<file path="src/rtl/debounce_sync_multi.sv">
`default_nettype none
// ============================================================================
// Module      : debounce_sync_multi
// Description : Multi-channel input conditioner. Each channel passes an
//               asynchronous raw input through a SYNC_STAGES-deep flop chain,
//               then through a stability filter. The filter accepts a new
//               level only after it has been seen for L consecutive cycles,
//               where L = (i_db_limit == 0) ? 1 : i_db_limit. Each channel
//               also produces registered single-cycle rise and fall pulses.
//
// Parameters  : N_CH        number of independent channels (>= 1)
//               SYNC_STAGES synchroniser depth per channel (>= 2)
//               CNT_W       stability counter width, also width of i_db_limit
//               RST_VAL     reset value of sync chain and debounced level
//
// Ports       : clk         clock, all logic on the rising edge
//               rst_n       synchronous active-low reset
//               i_data      raw asynchronous inputs, one bit per channel
//               i_db_limit  required stable cycles; must come from the clk
//                           domain (it is not synchronised here)
//               o_level     debounced level per channel
//               o_rise      one-cycle pulse on a debounced 0->1 change
//               o_fall      one-cycle pulse on a debounced 1->0 change
//
// Optional    : macro DEBOUNCE_SYNC_IRQ_EN adds
//               i_irq_clr   write-1-to-clear per channel status
//               o_irq_stat  sticky per-channel status, set on any pulse
//               o_irq       OR of all status bits
//
// Revision    : 1.0 - initial release
// ============================================================================
module debounce_sync_multi #(
    parameter int unsigned N_CH        = 4,
    parameter int unsigned SYNC_STAGES = 2,
    parameter int unsigned CNT_W       = 16,
    parameter logic        RST_VAL     = 1'b0
) (
    input  logic             clk,
    input  logic             rst_n,
    input  logic [N_CH-1:0]  i_data,
    input  logic [CNT_W-1:0] i_db_limit,
`ifdef DEBOUNCE_SYNC_IRQ_EN
    input  logic [N_CH-1:0]  i_irq_clr,
    output logic [N_CH-1:0]  o_irq_stat,
    output logic             o_irq,
`endif
    output logic [N_CH-1:0]  o_level,
    output logic [N_CH-1:0]  o_rise,
    output logic [N_CH-1:0]  o_fall
);

    localparam logic [CNT_W-1:0] c_cnt_one = CNT_W'(1);

    // ------------------------------------------------------------------------
    // Shared threshold. Comparing against L-1 lets the counter hold the
    // number of mismatching cycles already seen, so an update fires on the
    // L-th mismatching cycle. A limit of zero behaves like a limit of one.
    // Because the filter uses >=, lowering the limit while a channel is part
    // way through a count still produces an update on the next edge.
    // ------------------------------------------------------------------------
    logic [CNT_W-1:0] w_limit_m1;

    assign w_limit_m1 = (i_db_limit == '0) ? '0 : (i_db_limit - c_cnt_one);

    // ------------------------------------------------------------------------
    // Per-channel datapath. Each channel keeps its own registers inside the
    // generate scope so no vector is written from more than one process.
    // ------------------------------------------------------------------------
    for (genvar ch = 0; ch < N_CH; ch++) begin : g_ch

        logic [SYNC_STAGES-1:0] r_sync;
        logic [CNT_W-1:0]       r_cnt;
        logic                   r_level;
        logic                   r_rise;
        logic                   r_fall;

        logic                   w_s;
        logic                   w_diff;
        logic                   w_done;

        // Last stage of the synchroniser is the only point the filter reads.
        assign w_s    = r_sync[SYNC_STAGES-1];
        assign w_diff = w_s ^ r_level;
        // The counter can never exceed L-1 here: it is cleared whenever the
        // threshold is reached, so it cannot wrap for any legal limit.
        assign w_done = w_diff && (r_cnt >= w_limit_m1);

        always_ff @(posedge clk) begin
            if (!rst_n) begin
                r_sync  <= {SYNC_STAGES{RST_VAL}};
                r_cnt   <= '0;
                r_level <= RST_VAL;
                r_rise  <= 1'b0;
                r_fall  <= 1'b0;
            end else begin
                // Plain shift chain, nothing between stages.
                r_sync <= {r_sync[SYNC_STAGES-2:0], i_data[ch]};

                // Pulses are registered alongside the level so they appear in
                // exactly the cycle the new level is visible.
                r_rise <= w_done &  w_s;
                r_fall <= w_done & ~w_s;

                if (!w_diff) begin
                    // Input agrees with the accepted level: any partial count
                    // belonged to a glitch, so drop it.
                    r_cnt <= '0;
                end else if (w_done) begin
                    r_level <= w_s;
                    r_cnt   <= '0;
                end else begin
                    r_cnt <= r_cnt + c_cnt_one;
                end
            end
        end

        assign o_level[ch] = r_level;
        assign o_rise[ch]  = r_rise;
        assign o_fall[ch]  = r_fall;

`ifdef DEBOUNCE_SYNC_IRQ_EN
        logic r_irq_stat;

        // Sticky event flag. The set term is OR-ed after the clear so an
        // event arriving in the same cycle as a clear is never lost.
        always_ff @(posedge clk) begin
            if (!rst_n) begin
                r_irq_stat <= 1'b0;
            end else begin
                r_irq_stat <= (r_irq_stat & ~i_irq_clr[ch]) | r_rise | r_fall;
            end
        end

        assign o_irq_stat[ch] = r_irq_stat;
`endif

    end : g_ch

`ifdef DEBOUNCE_SYNC_IRQ_EN
    assign o_irq = |o_irq_stat;
`endif

endmodule : debounce_sync_multi
`default_nettype wire

</file>
<file path="config.mk">
export PLATFORM = asap7
export DESIGN_NAME = debounce_sync_multi
export DESIGN_NICKNAME = d
export VERILOG_FILES = /design/src/rtl/debounce_sync_multi.sv
export SDC_FILE = /design/constraint.sdc
export NUM_CORES = 1
export LEC_CHECK = 0
export ABC_AREA = 1
export BUFFER_PORTS_ARGS = -buffer_cell BUFx2_ASAP7_75t_R
export CAP_MARGIN = 20
export CORE_MARGIN = 1
export CORE_UTILIZATION = 45
export CORNER = TC
export CTS_BUF_LIST = BUFx16f_ASAP7_75t_R
export CTS_CLUSTER_DIAMETER = 5
export DETAILED_ROUTE_END_ITERATION = 8
export HOLD_SLACK_MARGIN = 6.0
export SYNTH_ARGS = -nofsm -noshare
export SYNTH_HDL_FRONTEND = slang
export SYNTH_SLANG_ARGS = --single-unit
</file>
<file path="constraint.sdc">
# times in ps, capacitances in fF
create_clock -name clk -period 480 [get_ports clk]
set_input_delay 96 -clock clk [delete_from_list [all_inputs] [get_ports clk]]
set_output_delay 96 -clock clk [all_outputs]
set_load 1 [all_outputs]
</file>
; Word-level counts from Yosys, hierarchy flattened
; Index checks and enable logic that the tools add are counted.
[totals]
ff_bits = 84
in_bits = 22
word_cells = 64
[classes]
add_sub_neg = 5
n_lt_le_gt_ge = 4
muxes = 1
bitwise_logic = 21
reduce_logical = 13
[op_table]
columns = op, n
row1 = adder 16 x 1 -> 16 bit (second input constant), 4
row2 = greater-or-equal comparator 16 bit, 4
row3 = logical NOT 16 bit, 1
row4 = two-way mux 16 bit, 1
row5 = subtractor 16 x 1 -> 16 bit (second input constant), 1
row6 = OR reduction 3 bit, 4
row7 = inverter 1 bit, 9
row8 = AND 1 bit, 8
row9 = AND reduction 2 bit, 4
row10 = logical AND 1 bit, 4
row11 = bitwise XOR 1 bit, 4

; Depth between registers and ports, before layout
[logic_depth]
depth_word = 5
ltp_mapped = 17
depth_no_buf = 15

; Worst setup path after synthesis
; Ideal clock, no wire load.
[synth_path]
path_kind = in2reg
startpoint = in i_db_limit[15]
endpoint = reg g_ch[2].r_cnt[10]
t_arrival_ps = 447.9
required_time_ps = 459.9
path_slack_ps = 12.0
cell_stages = 15
path_cell_list = BUFx3 NOR2x2 NAND2x1 NOR2x2 NAND2x2 BUFx12f OAI21x1 XOR2x2 NOR2x2 AOI21x1 OAI21x1 NAND2x2 NAND3x2 BUFx12f NOR2x2
[synth_via]
elab_chain_cells = 5
word_cells_on_any_way = 6
classes_between = add/sub: 1 / order compare: 1 / mux: 1 / reduce/logical: 3
[synth_lines]
columns = item, line_no
row1 = start: declaration, 41  ; input logic [CNT_W-1:0] i_db_limit,
row2 = subtractor 16 x 1 -> 16 bit or logical NOT 16 bit (tied branches), 63  ; assign w_limit_m1 = (i_db_limit == '0) ? '0 : (i_db_limit - c_cnt_one);
row3 = two-way mux 16 bit *, 63
row4 = greater-or-equal comparator 16 bit *, 86  ; assign w_done = w_diff && (r_cnt >= w_limit_m1);
row5 = logical AND 1 bit *, 86
row6 = OR reduction 3 bit (no line) *, --
row7 = end signal: assignment, 112  ; r_cnt <= r_cnt + c_cnt_one;
row8 = end: declaration, 72  ; logic [CNT_W-1:0] r_cnt;
; Every way passes the cells marked *; elsewhere a longest branch is shown, timed or not.
; A chain may end at the register's enable or synchronous reset.

; Worst setup path in the final report
[layout_path]
startpoint = in i_db_limit[5]
endpoint = reg g_ch[0].r_level
[layout_via]
elab_chain_cells = 5
word_cells_on_any_way = 6
classes_between = add/sub: 1 / order compare: 1 / mux: 1 / reduce/logical: 3
[layout_lines]
columns = item, line_no
row1 = subtractor 16 x 1 -> 16 bit or logical NOT 16 bit (tied branches), 63
row2 = two-way mux 16 bit *, 63
row3 = greater-or-equal comparator 16 bit *, 86
row4 = logical AND 1 bit *, 86
row5 = AND reduction 2 bit (no line) *, --
row6 = end signal: assignment, 109  ; r_level <= w_s;
row7 = end: declaration, 73  ; logic r_level;
; Marked as above.

==> flow_summary.json <==
{
  "holdCritPathClass": "register to register",
  "gpl.final_weighted_congestion": 0.5707,
  "grt_pass1_wl_mm": 2.683,
  "ios": 34,
  "die_area_um2": 282.9,
  "grt_pass1_vias": 5776,
  "netlist_top_cells_count": "INVx1, NOR2x1, NAND2x1, XOR2x2, DFFHQNx1",
  "yosys.area.top_type": "DFFHQNx1",
  "synth_nets": 796,
  "drc": 0,
  "timing.slew.headroom_pct": 62.34,
  "cts_setup_buffers": 0,
  "post-route-cell-area_um2": 109.7,
  "via_count": 5829,
  "clock_latency_ps": 49,
  "ys_ff_latch": 84,
  "rsz0062_at_grt": "no",
  "finalWirelength_mm": 1.615,
  "internal-power_w": 0.0003712,
  "drtPass1Iterations": 2,
  "power_density_nw_per_um2": 4570,
  "ys_types": 32,
  "cp-start-kind": "input pin",
  "synth_top_area_share_pct": 24.78,
  "finalClockSkew_ps": 4.469,
  "period_share_pct": 94.20,
  "grt_start_max_net_pins": 17,
  "final_util_pct": 51.02,
  "crit_buf_inv": 3,
  "core_area_um2": 214.9,
  "wire_per_inst_um": 1.695,
  "drv_slew": 0,
  "dp_hpwl_mm": 1.379,
  "numCtsBuffers": 9,
  "ys_async_sr_fraction_pct": 0,
  "drt-initial-drc-count": 41,
  "wl_m2_um": 703,
  "synth_seq_area_share_pct": 24.78,
  "setup_viol": 0,
  "critPathMaxFanout": 13,
  "slowest_delay_ps": 50,
  "diodes": 0,
  "crit_chain": "BUFx2 > NOR2x1 > NAND2x1 > NOR2x2 > NAND2x2 > OAI21x1 > BUFx3 > XOR2x2 > NOR2x1 > NAND2x1 > NOR2x1 > NAND2x2 > BUFx3 > AOI21x1 > NAND2x1 > OAI21x1",
  "switchingPower_w": 0.0001298,
  "netlist_instances": 774,
  "cts_hold_buffers": 0,
  "p_leak_nw": 97.31,
  "crit_path_top_delay_cell": "NAND2x2",
  "p_sw_share_pct": 25.91,
  "worst_pin_slew_ps": 120.5,
  "finalCriticalPeriod_ps": 452.2,
  "dr_wl_m4_um": 72,
  "crit_type": "input pin to register",
  "cp.required_ps": 519,
  "cts_sinks": 84,
  "die_h_um": 16.82,
  "p_seq_share_pct": 42.2,
  "maxCapViolations": 0,
  "cp.arrival_ps": 491,
  "grt_overflow_total": 0,
  "fillers": 1096,
  "ys.flop_type": "DFFHQNx1",
  "ys_warn_count": 1,
  "avgSynthCellArea_um2": 0.1277,
  "cts_buffer_depth": 2,
  "syn_to_final_growth_pct": 10.93,
  "post_cts_resized": 0,
  "start_util_pct": 45.99,
  "h-tree-depth": 3,
  "fin_nets": 862,
  "combPwrFrac_pct": 12.6,
  "critical_path.top_delay_family": "simple AND/OR/NAND/NOR gates",
  "wl_m3_um": 821,
  "drive_gt1_share_pct": 34.44,
  "antenna_left": 0,
  "hold_viol_final": 0,
  "synthTopCellsByArea": "DFFHQNx1, XOR2x2, NOR2x1",
  "portBuffers": 33,
  "status": "finished, final reports clean",
  "syn_area_um2": 98.85,
  "track_usage_pct": 7.330,
  "clkTransAtPathRegs_ps": 13,
  "power_frac_clock_pct": 45.2,
  "cts-root-buf": "BUFx16f",
  "max_freq_ghz": 2.212,
  "cts_tree": "done",
  "vias_per_cell": 6.116,
  "place_area_um2": 106.2,
  "die_w_um": 16.82,
  "rows": 54,
  "ir_drop_mv": 2.275,
  "end_kind": "register",
  "synth.most_common_cell": "INVx1"
}
## cells by family after synthesis
| group | Yosys count | share of synthesized area, % |
|---|---|---|
| compound gates | 112 | 13.16 |
| simple gates | 337 | 37.94 |
| fa+ha+maj | 8 | 1.062 |
| buf+inv | 140 | 7.979 |
| flops | 84 | 24.78 |
| xor+xnor | 93 | 15.09 |
## flip-flops by register name (all words and copies together), names as in the netlist
register      cells
g_ch.r_fall       4
g_ch.r_sync       8
g_ch.r_cnt       64
g_ch.r_level      4
g_ch.r_rise       4
## final timing paths
| check | startpoint | to | slack [ps] | cells past startpoint |
|---|---|---|---|---|
| setup / recovery | i_db_limit[5] | g_ch[0].r_level$_SDFFE_PN0P_ | 28 | 16 |
| hold / removal | g_ch[3].r_sync[0]$_SDFF_PN0_ | g_ch[3].r_sync[1]$_SDFF_PN0_ | 50 | 1 |
| setup reg to reg | g_ch[0].r_cnt[0]$_SDFF_PP0_ | g_ch[0].r_cnt[13]$_SDFF_PP0_ | 97 | 12 |
| hold reg to reg | g_ch[3].r_sync[0]$_SDFF_PN0_ | g_ch[3].r_sync[1]$_SDFF_PN0_ | 50 | 1 |
## metal layers
metal  global-route usage, %  share of wire (%)  vias to the layer above
M1                         -                  -                     2517
M2                     16.65                 44                     3197
M3                     15.41                 51                      103
M4                     2.003                4.5                       12
M5                     1.282                1.1                        0
M6                         0                  0                        0
M7                         0                  0                        -
## cell type report
class | count | area, um2 | area share (%)
clock inverters | 7 | 0.5249 | 0.4787
inverters | 116 | 5.118 | 4.667
clock buffers | 9 | 2.887 | 2.633
well taps | 108 | 3.149 | 2.872
flip-flops and latches | 84 | 24.49 | 22.34
multi-input cells | 550 | 66.47 | 60.62
repair buffers | 79 | 7.013 | 6.395
## power by group through the flow
stage / logic, W / clock network (W) / registers, W
after floorplan: 0.0000493 / 0 / 0.000216
after global placement: 0.0000631 / 0 / 0.000217
after detailed placement: 0.0000638 / 0 / 0.000217
after CTS: 0.0000639 / 0.000229 / 0.000211
after global routing: 0.0000664 / 0.000236 / 0.000211
final: 0.0000633 / 0.000227 / 0.000211
## cell usage in the layout (no fill, tap or decap), drive strengths merged
cell type and count:
NOR2 140, INV 123, NAND2 94, BUF 88
XOR2 85, DFFHQN 84, OAI21 56, AOI21 33
AND2 27, NAND3 26, NOR3 22, AND3 12
AO21 8, XNOR2 8, MAJ 8, OA21 6
OR3 5, AOI22 5, AND4 5, OR4 4
AO22 2, OR2 2, AOI211 1, OAI22 1
## through the flow
stage	setup WS, ps	hold WS (ps)	total power [W]	std cells	TNS [ps]
global route	10.68	51.10	0.0005134	953	0
floorplan	12.01	48.86	0.0002657	774	0
global placement	-14.60	49.56	0.0002798	937	-499.4
CTS	29.45	50.12	0.0005046	953	0
finish	27.82	49.58	0.0005011	953	0
detailed placement	-20.45	49.85	0.0002804	937	-886.6
No activity file was read; power rests on OpenSTA's default activity.
